The PDK used here is ASAP7 with modified .lib files: the timing, capacitance and power values were changed, while the .lef, .gds and wire RC files are unchanged. All results below are for the modified .lib, and differ from what the original PDK gives.

**src/rtl/count_controller.sv**
```systemverilog
// count_controller: prescaled up-counter sequenced by an IDLE/RUN/HOLD/DONE FSM,
//   with one-shot or auto-reload terminal-count handling and a registered done pulse.
// Ports: clk, rst_n (async, active-low); start/stop/hold controls; cfg_we + cfg_limit,
//   cfg_presc, cfg_reload configuration; count, state, busy, done status outputs.
module count_controller #(
  parameter int WIDTH   = 4,
  parameter int PRESC_W = 8
) (
  input  logic               clk,
  input  logic               rst_n,
  input  logic               start,
  input  logic               stop,
  input  logic               hold,
  input  logic               cfg_we,
  input  logic [WIDTH-1:0]   cfg_limit,
  input  logic [PRESC_W-1:0] cfg_presc,
  input  logic               cfg_reload,
  output logic [WIDTH-1:0]   count,
  output logic [1:0]         state,
  output logic               busy,
  output logic               done
);

  typedef enum logic [1:0] {
    IDLE = 2'd0,
    RUN  = 2'd1,
    HOLD = 2'd2,
    DONE = 2'd3
  } state_t;

  localparam logic [WIDTH-1:0]   CNT_ONE   = WIDTH'(1);
  localparam logic [PRESC_W-1:0] PRESC_ONE = PRESC_W'(1);

  state_t             state_q;
  logic [PRESC_W-1:0] presc_cnt;

  // Programmed configuration, writable only while not sequencing.
  logic [WIDTH-1:0]   limit_q;
  logic [PRESC_W-1:0] presc_q;
  logic               reload_q;

  // Configuration captured at start and used for the whole run. Capturing the
  // programmed registers (not cfg_*) means a write on the same clock as start
  // only lands in the programmed set and applies from the following run.
  logic [WIDTH-1:0]   run_limit;
  logic [PRESC_W-1:0] run_presc;
  logic               run_reload;

  assign state = state_q;
  assign busy  = (state_q == RUN) || (state_q == HOLD);

  always_ff @(posedge clk or negedge rst_n) begin
    if (!rst_n) begin
      state_q    <= IDLE;
      count      <= '0;
      presc_cnt  <= '0;
      done       <= 1'b0;
      limit_q    <= '1;
      presc_q    <= '0;
      reload_q   <= 1'b0;
      run_limit  <= '1;
      run_presc  <= '0;
      run_reload <= 1'b0;
    end else begin
      done <= 1'b0;
      if (stop) begin
        // Abort wins over everything, including a terminal tick.
        state_q   <= IDLE;
        count     <= '0;
        presc_cnt <= '0;
      end else begin
        case (state_q)
          IDLE, DONE: begin
            if (cfg_we) begin
              limit_q  <= cfg_limit;
              presc_q  <= cfg_presc;
              reload_q <= cfg_reload;
            end
            if (start) begin
              state_q    <= RUN;
              count      <= '0;
              presc_cnt  <= '0;
              run_limit  <= limit_q;
              run_presc  <= presc_q;
              run_reload <= reload_q;
            end
          end
          RUN, HOLD: begin
            if (hold) begin
              state_q <= HOLD;
            end else begin
              // Releasing hold resumes counting on the same clock, so the
              // tick schedule slips by exactly the number of held clocks.
              state_q <= RUN;
              if (presc_cnt == run_presc) begin
                presc_cnt <= '0;
                if (count == run_limit) begin
                  done <= 1'b1;
                  if (run_reload) begin
                    count <= '0;
                  end else begin
                    state_q <= DONE;
                  end
                end else begin
                  count <= count + CNT_ONE;
                end
              end else begin
                presc_cnt <= presc_cnt + PRESC_ONE;
              end
            end
          end
          default: state_q <= IDLE;
        endcase
      end
    end
  end

endmodule

```
**config.mk**
```make
export PLATFORM = asap7
export DESIGN_NAME = count_controller
export DESIGN_NICKNAME = d
export VERILOG_FILES = /design/src/rtl/count_controller.sv
export SDC_FILE = /design/constraint.sdc
export NUM_CORES = 1
export LEC_CHECK = 0
export ABC_AREA = 0
export ABC_CLOCK_PERIOD_IN_PS = 585
export BUFFER_PORTS_ARGS = -buffer_cell BUFx2_ASAP7_75t_R
export CORE_MARGIN = 0.75
export CORE_UTILIZATION = 50
export CORNER = WC
export CTS_BUF_LIST = BUFx2_ASAP7_75t_R
export DETAILED_ROUTE_END_ITERATION = 7
export GPL_ROUTABILITY_DRIVEN = 0
export GPL_TIMING_DRIVEN = 0
export PLACE_DENSITY_LB_ADDON = 0.3
export SKIP_LAST_GASP = 1
export SLEW_MARGIN = 25
export SYNTH_ARGS = -nofsm -noshare
export SYNTH_HDL_FRONTEND = slang
export SYNTH_SLANG_ARGS = --single-unit
export WC_NLDM_LIB_FILES = /design/modified/asap7sc7p5t_AO_RVT_SS_nldm_211120.lib /design/modified/asap7sc7p5t_INVBUF_RVT_SS_nldm_220122.lib /design/modified/asap7sc7p5t_OA_RVT_SS_nldm_211120.lib /design/modified/asap7sc7p5t_SIMPLE_RVT_SS_nldm_211120.lib /design/modified/asap7sc7p5t_SEQ_RVT_SS_nldm_220123.lib
```
**constraint.sdc**
```tcl
# times in ps, capacitances in fF
create_clock -name clk -period 585 [get_ports clk]
set_input_delay 117 -clock clk [delete_from_list [all_inputs] [get_ports clk]]
set_output_delay 117 -clock clk [all_outputs]
set_load 1 [all_outputs]
```
**asap7_excerpts/config.mk**
```make
# Some lines of asap7/config.mk
# A value set with ?= is a default, which the design's own settings replace.
export DONT_USE_CELLS          = *x1p*_ASAP7* *xp*_ASAP7*
export DONT_USE_CELLS          += SDF* ICG*
export IO_PLACER_H             ?= M4
export IO_PLACER_V             ?= M5
export MIN_ROUTING_LAYER       ?= M2
export MIN_CLK_ROUTING_LAYER   ?= M4
export MAX_ROUTING_LAYER       ?= M7
```
**asap7_excerpts/tech.lef**
```lef
# Some lines of asap7/lef/asap7_tech_1x_201209.lef
LAYER M1
  TYPE ROUTING ;
  DIRECTION VERTICAL ;
  PITCH 0.036 ;
  WIDTH 0.018 ;
END M1
LAYER M2
  TYPE ROUTING ;
  DIRECTION HORIZONTAL ;
  WIDTH 0.018 ;
  PITCH 0.045 0.036 ;
END M2
LAYER M3
  TYPE ROUTING ;
  DIRECTION VERTICAL ;
  PITCH 0.036 ;
  WIDTH 0.018 ;
END M3
LAYER M4
  TYPE ROUTING ;
  DIRECTION HORIZONTAL ;
  PITCH 0.048 ;
  WIDTH 0.024 ;
END M4
LAYER M5
  TYPE ROUTING ;
  DIRECTION VERTICAL ;
  PITCH 0.048 ;
  WIDTH 0.024 ;
END M5
LAYER M6
  TYPE ROUTING ;
  DIRECTION HORIZONTAL ;
  PITCH 0.064 ;
  WIDTH 0.032 ;
END M6
LAYER M7
  TYPE ROUTING ;
  DIRECTION VERTICAL ;
  PITCH 0.064 ;
  WIDTH 0.032 ;
  TYPE ROUTING ;
  DIRECTION VERTICAL ;
END M7
# Some lines of asap7/lef/asap7sc7p5t_28_R_1x_220121a.lef
SITE asap7sc7p5t
  CLASS CORE ;
  SIZE 0.054 BY 0.270 ;
END asap7sc7p5t
```
**asap7_excerpts/setRC.tcl**
```tcl
# Some lines of asap7/setRC.tcl
# Resistance in kohm and capacitance in fF, per um of wire. Final timing uses extracted values instead.
set_layer_rc -layer M2 -resistance 4.62311E-02 -capacitance 1.84542E-01
set_layer_rc -layer M3 -resistance 3.63251E-02 -capacitance 1.53955E-01
set_layer_rc -layer M4 -resistance 2.03083E-02 -capacitance 1.89434E-01
set_layer_rc -layer M5 -resistance 1.93005E-02 -capacitance 1.71593E-01
set_layer_rc -layer M6 -resistance 1.18619E-02 -capacitance 1.76146E-01
set_layer_rc -layer M7 -resistance 1.25311E-02 -capacitance 1.47030E-01
set_wire_rc -signal -resistance 3.23151E-02 -capacitance 1.73323E-01
set_wire_rc -clock -resistance 5.13971E-02 -capacitance 1.44549E-01
```
**asap7_excerpts/modified/cells.lib**
```liberty
/* modified .lib: these are not the original PDK's values */
/* Excerpt of the modified library that the flow read. Cells: for some kinds of gate, the type with
   the most total area after synthesis of the first run. Some cells of the worst setup path after
   synthesis of the first run are included. Some of that path's arcs have their delay table, with
   only the index points near the path's slews and loads. The other tables are samples, cut to their
   first index points. All files have the units and conditions of the first. Other cells, attributes
   and tables are omitted. */
/* /design/modified/asap7sc7p5t_AO_RVT_SS_nldm_211120.lib (modified) */
library (asap7sc7p5t_AO_RVT_SS_nldm_211120) {
  delay_model : table_lookup;
  capacitive_load_unit (1,ff);
  leakage_power_unit : "1pW";
  time_unit : "1ps";
  voltage_unit : "1V";
  nom_voltage : 0.63;
  lu_table_template (delay_template_7x7_x1) {
    variable_1 : input_net_transition;
    variable_2 : total_output_net_capacitance;
  }
  power_lut_template (power_template_7x7_x1) {
    variable_1 : input_transition_time;
    variable_2 : total_output_net_capacitance;
  }
  cell (AOI21x1_ASAP7_75t_R) {
    area : 0.11664;
    leakage_power () {
      value : 2568.45;
    }
    pin (Y) {
      direction : output;
      function : "(!A1 * !B) + (!A2 * !B)";
      timing () {
        related_pin : "A1";
        timing_sense : negative_unate;
        timing_type : combinational;
        cell_rise (delay_template_7x7_x1) {
          index_1 ("5, 10");
          index_2 ("0.36, 0.72, 1.44");
          values ( \
            "9.27426, 11.1671, 14.8116", \
            "10.1897, 12.0963, 15.7935" \
          );
        }
      }
      internal_power () {
        related_pin : "B";
        when : "(!A1 * !A2)";
        rise_power (power_template_7x7_x1) {
          index_1 ("5, 10, 20");
          index_2 ("0.36, 0.72, 1.44");
          values ( \
            "0.313017, 0.31685, 0.320578", \
            "0.307623, 0.309655, 0.314931", \
            "0.301397, 0.303398, 0.305729" \
          );
        }
      }
    }
    pin (A1) {
      direction : input;
      capacitance : 0.71032;
    }
    pin (A2) {
      direction : input;
      capacitance : 0.610893;
    }
    pin (B) {
      direction : input;
      capacitance : 0.735781;
    }
  }
}
/* /design/modified/asap7sc7p5t_INVBUF_RVT_SS_nldm_220122.lib (modified) */
library (asap7sc7p5t_INVBUF_RVT_SS_nldm_211120) {
  lu_table_template (delay_template_7x7_x1) {
    variable_1 : input_net_transition;
    variable_2 : total_output_net_capacitance;
  }
  cell (BUFx2_ASAP7_75t_R) {
    area : 0.0729;
    leakage_power () {
      value : 2225.36;
    }
    pin (Y) {
      direction : output;
      function : "A";
      timing () {
        related_pin : "A";
        timing_sense : positive_unate;
        timing_type : combinational;
        cell_rise (delay_template_7x7_x1) {
          index_1 ("5, 10");
          index_2 ("2.88, 5.76, 11.52");
          values ( \
            "27.9225, 37.0035, 54.5646", \
            "29.7281, 38.7156, 56.3535" \
          );
        }
      }
    }
    pin (A) {
      direction : input;
      capacitance : 0.43559;
    }
  }
  cell (INVx1_ASAP7_75t_R) {
    area : 0.04374;
    leakage_power () {
      value : 862.733;
    }
    pin (Y) {
      direction : output;
      function : "!A";
      timing () {
        related_pin : "A";
        timing_sense : negative_unate;
        timing_type : combinational;
        cell_rise (delay_template_7x7_x1) {
          index_1 ("5, 10, 20");
          index_2 ("0.72, 1.44, 2.88");
          values ( \
            "10.5322, 15.5007, 25.3114", \
            "12.4078, 17.4106, 27.2326", \
            "16.1226, 21.2305, 31.0745" \
          );
        }
      }
    }
    pin (A) {
      direction : input;
      capacitance : 0.422499;
    }
  }
}
/* /design/modified/asap7sc7p5t_OA_RVT_SS_nldm_211120.lib (modified) */
library (asap7sc7p5t_OA_RVT_SS_nldm_211120) {
  lu_table_template (delay_template_7x7_x1) {
    variable_1 : input_net_transition;
    variable_2 : total_output_net_capacitance;
  }
  cell (OAI21x1_ASAP7_75t_R) {
    area : 0.11664;
    leakage_power () {
      value : 4181.17;
    }
    pin (Y) {
      direction : output;
      function : "(!A1 * !A2) + (!B)";
      timing () {
        related_pin : "A1";
        timing_sense : negative_unate;
        timing_type : combinational;
        cell_rise (delay_template_7x7_x1) {
          index_1 ("10, 20, 40");
          index_2 ("0.72, 1.44");
          values ( \
            "10.2442, 13.1297", \
            "12.12, 15.0127", \
            "15.4329, 18.8663" \
          );
        }
      }
    }
    pin (A1) {
      direction : input;
      capacitance : 1.01796;
    }
    pin (A2) {
      direction : input;
      capacitance : 0.865623;
    }
    pin (B) {
      direction : input;
      capacitance : 1.15588;
    }
  }
}
/* /design/modified/asap7sc7p5t_SIMPLE_RVT_SS_nldm_211120.lib (modified) */
library (asap7sc7p5t_SIMPLE_RVT_SS_nldm_211120) {
  lu_table_template (delay_template_7x7_x1) {
    variable_1 : input_net_transition;
    variable_2 : total_output_net_capacitance;
  }
  power_lut_template (power_template_7x7_x1) {
    variable_1 : input_transition_time;
    variable_2 : total_output_net_capacitance;
  }
  cell (AND3x1_ASAP7_75t_R) {
    area : 0.08748;
    leakage_power () {
      value : 3362.39;
    }
    pin (Y) {
      direction : output;
      function : "(A * B * C)";
      timing () {
        related_pin : "B";
        timing_sense : positive_unate;
        timing_type : combinational;
        cell_rise (delay_template_7x7_x1) {
          index_1 ("10, 20, 40");
          index_2 ("0.72, 1.44");
          values ( \
            "33.5371, 39.1974", \
            "35.8669, 41.5067", \
            "40.396, 46.0051" \
          );
        }
      }
    }
    pin (A) {
      direction : input;
      capacitance : 0.433448;
    }
    pin (B) {
      direction : input;
      capacitance : 0.403795;
    }
    pin (C) {
      direction : input;
      capacitance : 0.403171;
    }
  }
  cell (NAND2x1_ASAP7_75t_R) {
    area : 0.08748;
    leakage_power () {
      value : 1631.84;
    }
    pin (Y) {
      direction : output;
      function : "(!A) + (!B)";
      timing () {
        related_pin : "A";
        timing_sense : negative_unate;
        timing_type : combinational;
        cell_rise (delay_template_7x7_x1) {
          index_1 ("5, 10");
          index_2 ("0.72, 1.44");
          values ( \
            "9.96349, 13.1228", \
            "11.0579, 14.2443" \
          );
        }
      }
    }
    pin (A) {
      direction : input;
      capacitance : 0.906401;
    }
    pin (B) {
      direction : input;
      capacitance : 0.905955;
    }
  }
  cell (NOR2x1_ASAP7_75t_R) {
    area : 0.08748;
    leakage_power () {
      value : 2556.28;
    }
    pin (Y) {
      direction : output;
      function : "(!A * !B)";
      internal_power () {
        related_pin : "B";
        rise_power (power_template_7x7_x1) {
          index_1 ("5, 10, 20");
          index_2 ("0.72, 1.44, 2.88");
          values ( \
            "0.200551, 0.203469, 0.205072", \
            "0.195173, 0.198675, 0.201603", \
            "0.190836, 0.193684, 0.198056" \
          );
        }
      }
    }
    pin (A) {
      direction : input;
      capacitance : 0.761566;
    }
    pin (B) {
      direction : input;
      capacitance : 0.77408;
    }
  }
  cell (NOR3x1_ASAP7_75t_R) {
    area : 0.16038;
    pin (Y) {
      direction : output;
      function : "(!A * !B * !C)";
      timing () {
        related_pin : "C";
        timing_sense : negative_unate;
        timing_type : combinational;
        cell_fall (delay_template_7x7_x1) {
          index_1 ("5, 10, 20");
          index_2 ("1.44, 2.88, 5.76, 11.52");
          values ( \
            "19.5935, 26.9731, 41.3043, 69.4832", \
            "21.3952, 28.8048, 43.1635, 71.3573", \
            "24.9383, 32.3581, 46.7081, 74.9288" \
          );
        }
      }
    }
    pin (A) {
      direction : input;
      capacitance : 1.00169;
    }
    pin (B) {
      direction : input;
      capacitance : 0.970988;
    }
    pin (C) {
      direction : input;
      capacitance : 0.93444;
    }
  }
  cell (OR3x1_ASAP7_75t_R) {
    area : 0.08748;
    leakage_power () {
      value : 1430.07;
    }
    pin (Y) {
      direction : output;
      function : "(A) + (B) + (C)";
      timing () {
        related_pin : "A";
        timing_sense : positive_unate;
        timing_type : combinational;
        cell_rise (delay_template_7x7_x1) {
          index_1 ("5, 10");
          index_2 ("0.72, 1.44, 2.88");
          values ( \
            "13.0905, 16.4068, 22.7616", \
            "14.2773, 17.6099, 23.9945" \
          );
        }
      }
    }
    pin (A) {
      direction : input;
      capacitance : 0.411884;
    }
    pin (B) {
      direction : input;
      capacitance : 0.383177;
    }
    pin (C) {
      direction : input;
      capacitance : 0.383568;
    }
  }
  cell (TIEHIx1_ASAP7_75t_R) {
    area : 0.04374;
    leakage_power () {
      value : 1.42194;
    }
    pin (H) {
      direction : output;
      function : "1";
    }
  }
  cell (XNOR2x2_ASAP7_75t_R) {
    area : 0.16038;
    leakage_power () {
      value : 4132.75;
    }
    pin (Y) {
      direction : output;
      function : "(A * B) + (!A * !B)";
      timing () {
        related_pin : "A";
        timing_sense : positive_unate;
        timing_type : combinational;
        when : "B";
        cell_rise (delay_template_7x7_x1) {
          index_1 ("5, 10, 20");
          index_2 ("1.44, 2.88");
          values ( \
            "23.5249, 27.8664", \
            "24.5012, 28.8443", \
            "26.4254, 30.7605" \
          );
        }
      }
    }
    pin (A) {
      direction : input;
      capacitance : 0.911213;
    }
    pin (B) {
      direction : input;
      capacitance : 0.867379;
    }
  }
}
/* /design/modified/asap7sc7p5t_SEQ_RVT_SS_nldm_220123.lib (modified) */
library (asap7sc7p5t_SEQ_RVT_SS_nldm_220123) {
  lu_table_template (delay_template_7x7) {
    variable_1 : input_net_transition;
    variable_2 : total_output_net_capacitance;
  }
  power_lut_template (passive_power_template_7x1) {
    variable_1 : input_transition_time;
  }
  cell (DFFASRHQNx1_ASAP7_75t_R) {
    area : 0.37908;
    leakage_power () {
      value : 6567.2;
    }
    pin (QN) {
      direction : output;
      function : "IQN";
      timing () {
        related_pin : "CLK";
        timing_sense : non_unate;
        timing_type : rising_edge;
        cell_rise (delay_template_7x7) {
          index_1 ("5, 10, 20");
          index_2 ("0.72, 1.44");
          values ( \
            "48.2631, 53.4668", \
            "49.442, 54.6551", \
            "51.8217, 57.0398" \
          );
        }
      }
    }
    pin (CLK) {
      direction : input;
      capacitance : 0.295108;
      internal_power () {
        when : "(!D * !RESETN * !SETN * !QN)";
        rise_power (passive_power_template_7x1) {
          index_1 ("5, 10, 20");
          values ( \
            "0.290807, 0.288654, 0.285242" \
          );
        }
      }
    }
    pin (D) {
      direction : input;
      capacitance : 0.358911;
    }
    pin (RESETN) {
      direction : input;
      capacitance : 0.478737;
    }
    pin (SETN) {
      direction : input;
      capacitance : 0.697959;
    }
    ff (IQN,IQNN) {
      clear : "!SETN";
      clocked_on : "CLK";
      next_state : "!D";
      preset : "!RESETN";
    }
  }
}
```
Results with the modified .lib:
Cells and area after synthesis of the first run, for the excerpt's cell types.
Cells by type: DFFASRHQNx1 (count 41, area 15.542 um^2); NOR2x1 (count 18, area 1.575 um^2); AOI21x1 (count 13, area 1.516 um^2); AND3x1 (count 15, area 1.312 um^2); XNOR2x2 (count 8, area 1.283 um^2); BUFx2 (count 15, area 1.094 um^2); OAI21x1 (count 7, area 0.816 um^2); NAND2x1 (count 7, area 0.612 um^2); OR3x1 (count 7, area 0.612 um^2); INVx1 (count 9, area 0.394 um^2); NOR3x1 (count 2, area 0.321 um^2); TIEHIx1 (count 1, area 0.044 um^2); types not in the excerpt (21) (count 74, area 8.063 um^2); all cells (count 217, area 33.184 um^2).

Worst setup path after synthesis of the first run, arc by arc. No wires, ideal clock.

Kind: input-to-reg. Input arrival: 117.0 ps.

Arc by arc: BUFx2 (pins A->Y, edges rise->rise, slew at the input 0.0 ps, fanout 8, load capacitance 4.60 fF, arc delay 31.6 ps); AND2x4 (pins A->Y, edges rise->rise, slew at the input 36.0 ps, fanout 3, load capacitance 1.76 fF, arc delay 31.7 ps); NOR3x1 (pins C->Y, edges rise->fall, slew at the input 14.1 ps, fanout 4, load capacitance 3.36 fF, arc delay 32.7 ps); BUFx6f (pins A->Y, edges fall->fall, slew at the input 48.1 ps, fanout 10, load capacitance 6.95 fF, arc delay 39.8 ps); OAI21x1 (pins A1->Y, edges fall->rise, slew at the input 18.8 ps, fanout 1, load capacitance 0.40 fF, arc delay 10.6 ps); AND3x1 (pins B->Y, edges rise->rise, slew at the input 12.3 ps, fanout 1, load capacitance 0.51 fF, arc delay 32.4 ps); BUFx3 (pins A->Y, edges rise->rise, slew at the input 16.7 ps, fanout 1, load capacitance 0.36 fF, arc delay 21.7 ps).

Data arrival time: 317.5 ps. Data required time: 564.2 ps. Slack: 246.6 ps.

Results with the modified .lib:
==> results of run 1 <==
==> report_power, final <==
group | switching [mW] | internal [mW] | leakage, nW
combinational | 0.0160 | 0.0363 | 451
clock | 0.0153 | 0.0106 | 7.72
sequential | 0.00818 | 0.0906 | 151
==> Yosys cell counts, types with 2 or more instances <==
| cell type | count |
|---|---|
| AND2x2 | 3 |
| AND2x4 | 2 |
| AND3x1 | 15 |
| AND4x1 | 4 |
| AND5x1 | 2 |
| AO21x1 | 17 |
| AOI21x1 | 13 |
| BUFx2 | 15 |
| BUFx3 | 11 |
| BUFx6f | 7 |
| DFFASRHQNx1 | 41 |
| INVx1 | 9 |
| NAND2x1 | 7 |
| NOR2x1 | 18 |
| NOR3x1 | 2 |
| OA211x2 | 5 |
| OA21x2 | 2 |
| OAI21x1 | 7 |
| OAI22x1 | 2 |
| OR2x2 | 5 |
| OR3x1 | 7 |
| OR4x1 | 2 |
| XNOR2x2 | 8 |
| XOR2x2 | 4 |
==> registers in the layout, indices dropped and copies added, names as in the netlist, 2 cells and up <==
register / count
count: 4
limit_q: 4
presc_cnt: 8
presc_q: 8
run_limit: 4
run_presc: 8
state: 2
==> how the worst min path moves through the flow <==
stage,slack (ps),end,cells past startpoint
global route,51,run_reload,1
finish,49,run_reload,1
CTS,49,run_reload,1
floorplan,48,run_reload,1
global placement,50,run_reload,1
detailed placement,50,run_reload,1
==> per-stage QoR <==
step	worst slack [ps]	hold WS, ps	utilization	cell area, sq um	std cells
after CTS	229.8	49.20	0.6129	38.87	346
final	232.1	49.31	0.6129	38.87	346
after floorplan	246.6	47.55	-	34.93	257
after global placement	227.4	50.21	0.6051	38.37	339
after detailed placement	228.0	50.35	0.6051	38.37	339
after global routing	220.8	51.44	0.6129	38.87	346
==> logic make-up (layout without fill, tap and decap cells) <==
group | count (synthesis) | count (layout) | synth area share
other | 1 | 41 | 0.001318
buffers and inverters | 44 | 75 | 0.1090
AOI/OAI and AO/OA | 49 | 49 | 0.1595
DFF | 41 | 41 | 0.4684
and+or+nand+nor | 68 | 68 | 0.1933
xor gates and xnor gates | 14 | 14 | 0.06854
==> per-layer routing <==
| layer | vias to the layer above | routed length, um |
|---|---|---|
| M1 | 807 | - |
| M2 | 1124 | 184 |
| M3 | 69 | 234 |
| M4 | 8 | 25 |
| M5 | 0 | 7 |
| M6 | 0 | 0 |
| M7 | - | 0 |
==> cell type report <==
cell class,instances,area (sq um),area share
flip-flops and latches,41,15.54,0.3999
multi-input cells,131,13.98,0.3597
plain buffers,33,3.076,0.07914
tie cells,41,1.793,0.04614
repair buffers,24,1.750,0.04501
well taps,58,1.691,0.04351
inverters,11,0.5395,0.01388
clock buffers,5,0.3645,0.009377
clock inverters,2,0.1312,0.003376
==> metrics.sh, run 1 <==
STATUS='complete, no violations'
STARTPOINT='state[0]'
FINALSETUPVIOLATIONS=0
PWR_CELL_AREA_mW_PER_MM2=4569
FMAXACHIEVABLE_MHz=2834
CRIT_CELLS=3
REG2REGPATHDEPTH=7
CLOCK_TREE_FROM_TRITONCTS='done'
MAX-VDD-IR-DROP_V=0.001547
CLKTRANSATPATHREGS_PS=41
FINAL.MIN_CLOCK_PERIOD_PS=352.9
CRITPATHMAXFANOUT=5
CRIT_PATH_LAUNCH_TYPE='flop'
SYNTH.AVG_CELL_AREA_SQ_UM=0.1529
M3_LAYER_USAGE_REPORTED_BY_GLOBAL_ROUTE=0.1465
SYNTH.LIB_CELLS_USED.DISTINCT=33
POST_SYNTHESIS_TO_FINAL_LAYOUT_AREA_GROWTH_PCT=17.14
USE_M4=0.02087
LAYOUT.NETS=307
FINALCLOCKSKEW_PS=5.578
SLOWEST_DELAY_PS=73
SLOWEST_LIBRARY_CELL_ON_THE_WORST_PATH='DFFASRHQNx1'
AVGVIACOUNTPERCELL=5.803
PATH_CELLS='XNOR2x2 -> INVx4 -> BUFx2'
MAX_SLEW_MARGIN=0.3824
TIMING.CRITICAL_PATH.TO_TYPE='primary output'
SYNTH_WARNINGS=1
CTS.ROOT.BUFFER_CELL='BUFx2'
POST_CTS_RESIZE_COUNT=0
SYNTH.AREA.TOP_CELLS='DFFASRHQNx1 (47%), NOR2x1 (4.7%), AOI21x1 (4.6%), AO21x1 (4.5%), AND3x1 (4.0%)'
TIMING.CRITICAL_PATH.TO='busy'
INITIALDRTVIOLATIONCOUNT=24
FIN_SETUP_TNS_PS=0
R2R-START='presc_cnt[2]'
GROUTE.LAYER.M2.USAGE=0.1503
TOTALPOWERFINAL_uW=177.6
TIMING.CRITICAL_PATH.REQUIRED_PS=468
GRT_MOST_USED_LAYER='M2'
SLEW_VIOL_FINAL=0
CRIT_TYPE='reg2out'
CTS-ROOT-TO-SINK-BUFFERS=2
IO_BUFFERS=24
SYNTH.CELL_AREA_SQ_UM=33.18
IO_PINS=27
DETAIL_ROUTE.WL_PER_CELL_UM=1.306
FP-ROW-COUNT=29
YOSYS_TOP_CELL_BY_AREA='DFFASRHQNx1'
DIE_HEIGHT_UM=9.646
GRT_PASS1_WL_UM=816
ANTENNA_VIOLATING_NETS_POST_ROUTE=0
VIAS=2008
FINAL_CELL_MIX='BUFx2 (44), DFFASRHQNx1 (41), TIEHIx1 (41)'
CHIPWIDTH_UM=9.646
FIRSTDRTPASSITERS=2
DP_HPWL_UM=354.9
SETUP_REPAIR_AFTER_GLOBAL_ROUTING_MISSED_ITS_MARGIN='false'
R2R_END='count[2]'
NETLIST_INSTANCES=217
SYNTH_FLOP_CELL='DFFASRHQNx1'
NUM-FILL-CELLS=358
FINAL.PERIOD_UTILIZATION=0.6033
GR-USAGE-ALL-LAYERS=0.06827
NUMBER_OF_GLOBAL_ROUTE_VIAS_BEFORE_REPAIR=1922
PATH_DELAY_FAMILY='flip-flops'
WORST_SKEW_PAIR.LATE_LATENCY_PS=66
HOLD_VIOL=0
MAXIMUM_NUMBER_OF_PINS_ON_ONE_NET_BEFORE_GLOBAL_ROUTE_REPAIR=42
WORST_MARGIN_SLEW_PS=197.6
CRITICAL_PATH_BUF_INV_COUNT=2
WORST_HOLD_STARTPOINT='run_reload'
ROUTED_WIRELENGTH_UM=452
CTS_INSERTED_BUFFERS=5
PROPORTION_OF_SYNTHESIZED_CHIP_AREA_IN_SEQUENTIAL_CELLS=0.4684
CTSHOLDBUFFERS=0
CRITPATHARRIVALTIME_PS=236
MIN_PATH_TYPE='reg2reg'
SYNTH_TOP_AREA_SHARE=0.4684
FRACTION_OF_LAYOUT_CELLS_WITH_A_SIZE_SUFFIX_ABOVE_1=0.3368
TIMING.MAX_CAP.VIOLATIONS=0
REGTOREGSETUPSLACK_PS=255
INITIAL_CORE_UTIL=0.5232
SYNTH-ASYNC-RESET-RATIO=1.000
SYNTH.FF_LATCH_COUNT=41
DIE_AREA_SQ_UM=93.05
POST_CTS.REPAIR.SETUP_BUFFERS=0
COREAREA_SQ_UM=63.42
CTS.HTREE.LEVELS=2
CLKSINKCOUNT=41
LAYOUT_COMMONEST_CELL='BUFx2'
ANTENNA_CELLS=0
ROUTE.DETAILED.DRC=0
POWER_LEAKAGE_nW=609.9
GLOBAL_ROUTE.OVERFLOW_TOTAL=0
Power figures use the tool's default switching activity.
==> run 2, diff against run 1 <==
- ABC_CLOCK_PERIOD_IN_PS: 585 -> 303
- clock period: 585 -> 303 ps (I/O delays scaled with it)
Results with the modified .lib:
==> run 2 against run 1 <==
Total power is 99% higher. Sequential power up 93%. Sequential share of layout area shrank 1.8 points. Via count increased by 1.5%. Critical path depth grew 5. Clock-buffer cell count is the same. Die area stayed put. Clock skew up 0.29 ps. Worst hold slack got worse by 13 ps. Highest routed layer unchanged.
==> metrics.sh, run 2 (synthesis gave the netlist of run 1 again) <==
FINAL.PERIOD_UTILIZATION=0.9848
FMAXACHIEVABLE_MHz=3351
DPL-INSTANCE-AREA_SQ_UM=38.55  # +0.46%
LARGESTREGISTERS='presc_cnt x8, presc_q x8, run_presc x8'
REGTOREGSETUPSLACK_PS=5  # -250 ps
TIMING.MAX_CAP.VIOLATIONS=0  # unchanged
CTS.ROOT.BUFFER_CELL='BUFx2'
FINAL_CELL_MIX='BUFx2 (43), DFFASRHQNx1 (41), TIEHIx1 (41)'
FINAL_CORE_UTILIZATION=0.6414  # +0.02851
PATH_CELLS='XNOR2x2 -> INVx4 -> NOR2x2 -> AND2x4 -> BUFx6f -> NOR2x1 -> AO21x1 -> BUFx3'
LAYOUT_COMMONEST_CELL='BUFx2'
NUMBER_OF_GLOBAL_ROUTE_VIAS_BEFORE_REPAIR=2001  # +4.1%
GRT_PASS1_WL_UM=836  # +2.5%
WORST_SKEW_PAIR.LATE_LATENCY_PS=68  # +2 ps
DP_CELLS=339  # unchanged
COREAREA_SQ_UM=63.42  # unchanged
HOLD_VIOL=0  # unchanged
CTS-ROOT-TO-SINK-BUFFERS=2  # unchanged
SLEW_VIOL_FINAL=0  # unchanged
POST_SYNTHESIS_TO_FINAL_LAYOUT_AREA_GROWTH_PCT=22.58
MAX_SLEW_MARGIN=0.3827  # about the same
ANTENNA_CELLS=0  # unchanged
MAXIMUM_NUMBER_OF_PINS_ON_ONE_NET_BEFORE_GLOBAL_ROUTE_REPAIR=42  # unchanged
CHIPWIDTH_UM=9.646  # unchanged
DP_HPWL_UM=374.6  # +5.6%
FP-ROW-COUNT=29  # unchanged
FINISH.CELL_COUNT_WITHOUT_FILLERS=362  # +4.6%
NET-SWITCHING-POWER_uW=80.56  # +100%
FINALSETUPVIOLATIONS=0  # unchanged
DIE_HEIGHT_UM=9.646  # unchanged
WORST_MARGIN_SLEW_PS=197.5  # -0.1177 ps
ANTENNA_VIOLATING_NETS_POST_ROUTE=0  # unchanged
CRIT_TYPE='reg2reg'
MIN_PATH_TYPE='in2reg'
CLKTRANSATPATHREGS_PS=42  # about the same
CRITICAL_PATH_BUF_INV_COUNT=3  # +1
WORSTHOLDENDPOINT='state[0]'
DIE_AREA_SQ_UM=93.05  # unchanged
ROUTED_WIRELENGTH_UM=492  # +8.8%
SETUP_REPAIR_AFTER_GLOBAL_ROUTING_MISSED_ITS_MARGIN='true'
HOLD-WORST-SLACK_PS=36.77  # -12.53 ps
INITIALDRTVIOLATIONCOUNT=52  # +120%
POWER_LEAKAGE_nW=654.7  # +7.4%
GRT_MOST_USED_LAYER='M2'
CLOCK_TREE_FROM_TRITONCTS='done'
IO_PINS=27  # unchanged
DETAIL_ROUTE.WL_PER_CELL_UM=1.359  # +4.0%
CRITPATHMAXFANOUT=10  # +5
CLKPWRFRAC=0.152  # +0.006
WORST_SLACK_SETUP_FINAL_PS=4.614  # -227.5 ps
USE_M4=0.02042  # -0.0004537
GROUTE.LAYER.M2.USAGE=0.1638  # +0.01352
PLACEMENT_STAGE_WORST_SETUP_SLACK_PS=-18.71  # -246.7 ps
CTS.HTREE.LEVELS=2  # unchanged
FIRSTDRTPASSITERS=3  # +1
IO_BUFFERS=24  # unchanged
CTS_INSERTED_BUFFERS=5  # unchanged
FINAL.MIN_CLOCK_PERIOD_PS=298.4
LAYOUT.AREA.SEQ_SQ_UM=15.54  # unchanged
TIMING.CRITICAL_PATH.REQUIRED_PS=352  # -116 ps
CLKSINKCOUNT=41  # unchanged
M3_LAYER_USAGE_REPORTED_BY_GLOBAL_ROUTE=0.1483  # +0.001748
FRACTION_OF_LAYOUT_CELLS_WITH_A_SIZE_SUFFIX_ABOVE_1=0.3882  # +0.05135
P_INT_uW=272.1  # +98%
VIAS=2039  # +1.5%
AVGVIACOUNTPERCELL=5.633  # -2.9%
REG2REGPATHDEPTH=8  # +1
R2R-START='state[1]'
NUM-FILL-CELLS=359  # +0.28%
FINALCLOCKSKEW_PS=5.869  # +0.2912 ps
R2R_END='presc_q[4]'
PWR_CELL_AREA_mW_PER_MM2=8687  # +90%
INITIAL_CORE_UTIL=0.5232  # unchanged
LAYOUT.NETS=322  # +4.9%
MAX-VDD-IR-DROP_V=0.002624  # +70%
GR-USAGE-ALL-LAYERS=0.07189  # +0.003621
LOGIC_PWR_SHARE=0.309  # +0.012
TIMING.CRITICAL_PATH.TO_TYPE='flop'
PATH_DELAY_FAMILY='simple AND/OR/NAND/NOR gates'
CRIT_CELLS=8  # +5
HOLD_PATH_DEPTH=3  # +2
GLOBAL_ROUTE.OVERFLOW_TOTAL=0  # unchanged
CTSHOLDBUFFERS=0  # unchanged
WORST_HOLD_STARTPOINT='stop'
STATUS='complete, no violations'
SLOWEST_DELAY_PS=64  # -9 ps
POWER_SWITCHING_SHARE=0.2280  # +0.005624
CRITPATHARRIVALTIME_PS=347  # +112 ps
SLOWEST_LIBRARY_CELL_ON_THE_WORST_PATH='DFFASRHQNx1'
ROUTE.DETAILED.DRC=0  # unchanged
AREA_TAKEN_BY_MULTI_INPUT_LOGIC_GATES_SQ_UM=14.49  # +3.6%
SEQ_POWER_SHARE=0.540  # -0.017
CRIT_PATH_LAUNCH_TYPE='flop'
FINAL_DESIGN_AREA_NO_FILL_SQ_UM=40.68  # +4.7%
==> run 2: cell count changes in the layout (fill, tap and decap cells not counted), sizes merged <==
cell,before,now
BUF,62,77
INV,13,14
==> run 2: power by group through the flow <==
| stage | logic [mW] | registers (mW) | clock network (mW) |
|---|---|---|---|
| CTS | 0.106 | 0.191 | 0.0548 |
| global route | 0.114 | 0.193 | 0.0592 |
| floorplan | 0.0904 | 0.193 | 0 |
| detailed placement | 0.102 | 0.195 | 0 |
| global placement | 0.101 | 0.195 | 0 |
| finish | 0.109 | 0.191 | 0.0536 |
==> run 2: how the worst max path moves through the flow <==
stage	startpoint	end	slack, ps
floorplan	state[0]	presc_cnt[7]	0.4
detailed placement	state[0]	presc_cnt[7]	-19
global route	presc_cnt[2]	count[0]	-2
finish	state[1]	presc_q[4]	5
global placement	state[0]	presc_cnt[7]	-17
CTS	state[1]	presc_cnt[7]	-10
==> run 2: layout make-up <==
class,instances,area share
Clock inverter,3,0.005376
Tap cell,58,0.04158
Multi-Input combinational cell,131,0.3563
Inverter,11,0.01326
Buffer,29,0.06308
Tie cell,41,0.04409
Sequential cell,41,0.3821
Timing Repair Buffer,43,0.08530
Clock buffer,5,0.008961
==> run 2: worst register-to-register path, delay by kind of cell, from the launching register on <==
family	cells	stage delay [ps]
AO/OA/AOI/OAI	1	18
XOR/XNOR	1	54
buffers and inverters	3	68
flip-flops	1	64
AND/OR/NAND/NOR	3	77
==> run 2: per-layer routing <==
layer | share of wire | wire length, um
M5 | 0.022 | 11
M4 | 0.055 | 27
M3 | 0.52 | 255
M7 | 0 | 0
M2 | 0.40 | 198
M6 | 0 | 0
==> run 2: what timing repair did <==
action	CTS	global route
endpoints found under the setup margin	22	18
gates resized for setup	2	5
pin swaps	7	10
setup buffers	5	14
==> run 2: stage by stage <==
step                power [mW]  TNS [ps]
floorplan               0.2830         0
global placement        0.2958    -62.29
detailed placement      0.2975    -108.6
CTS                     0.3519    -10.44
global route            0.3662    -7.192
finish                  0.3534         0
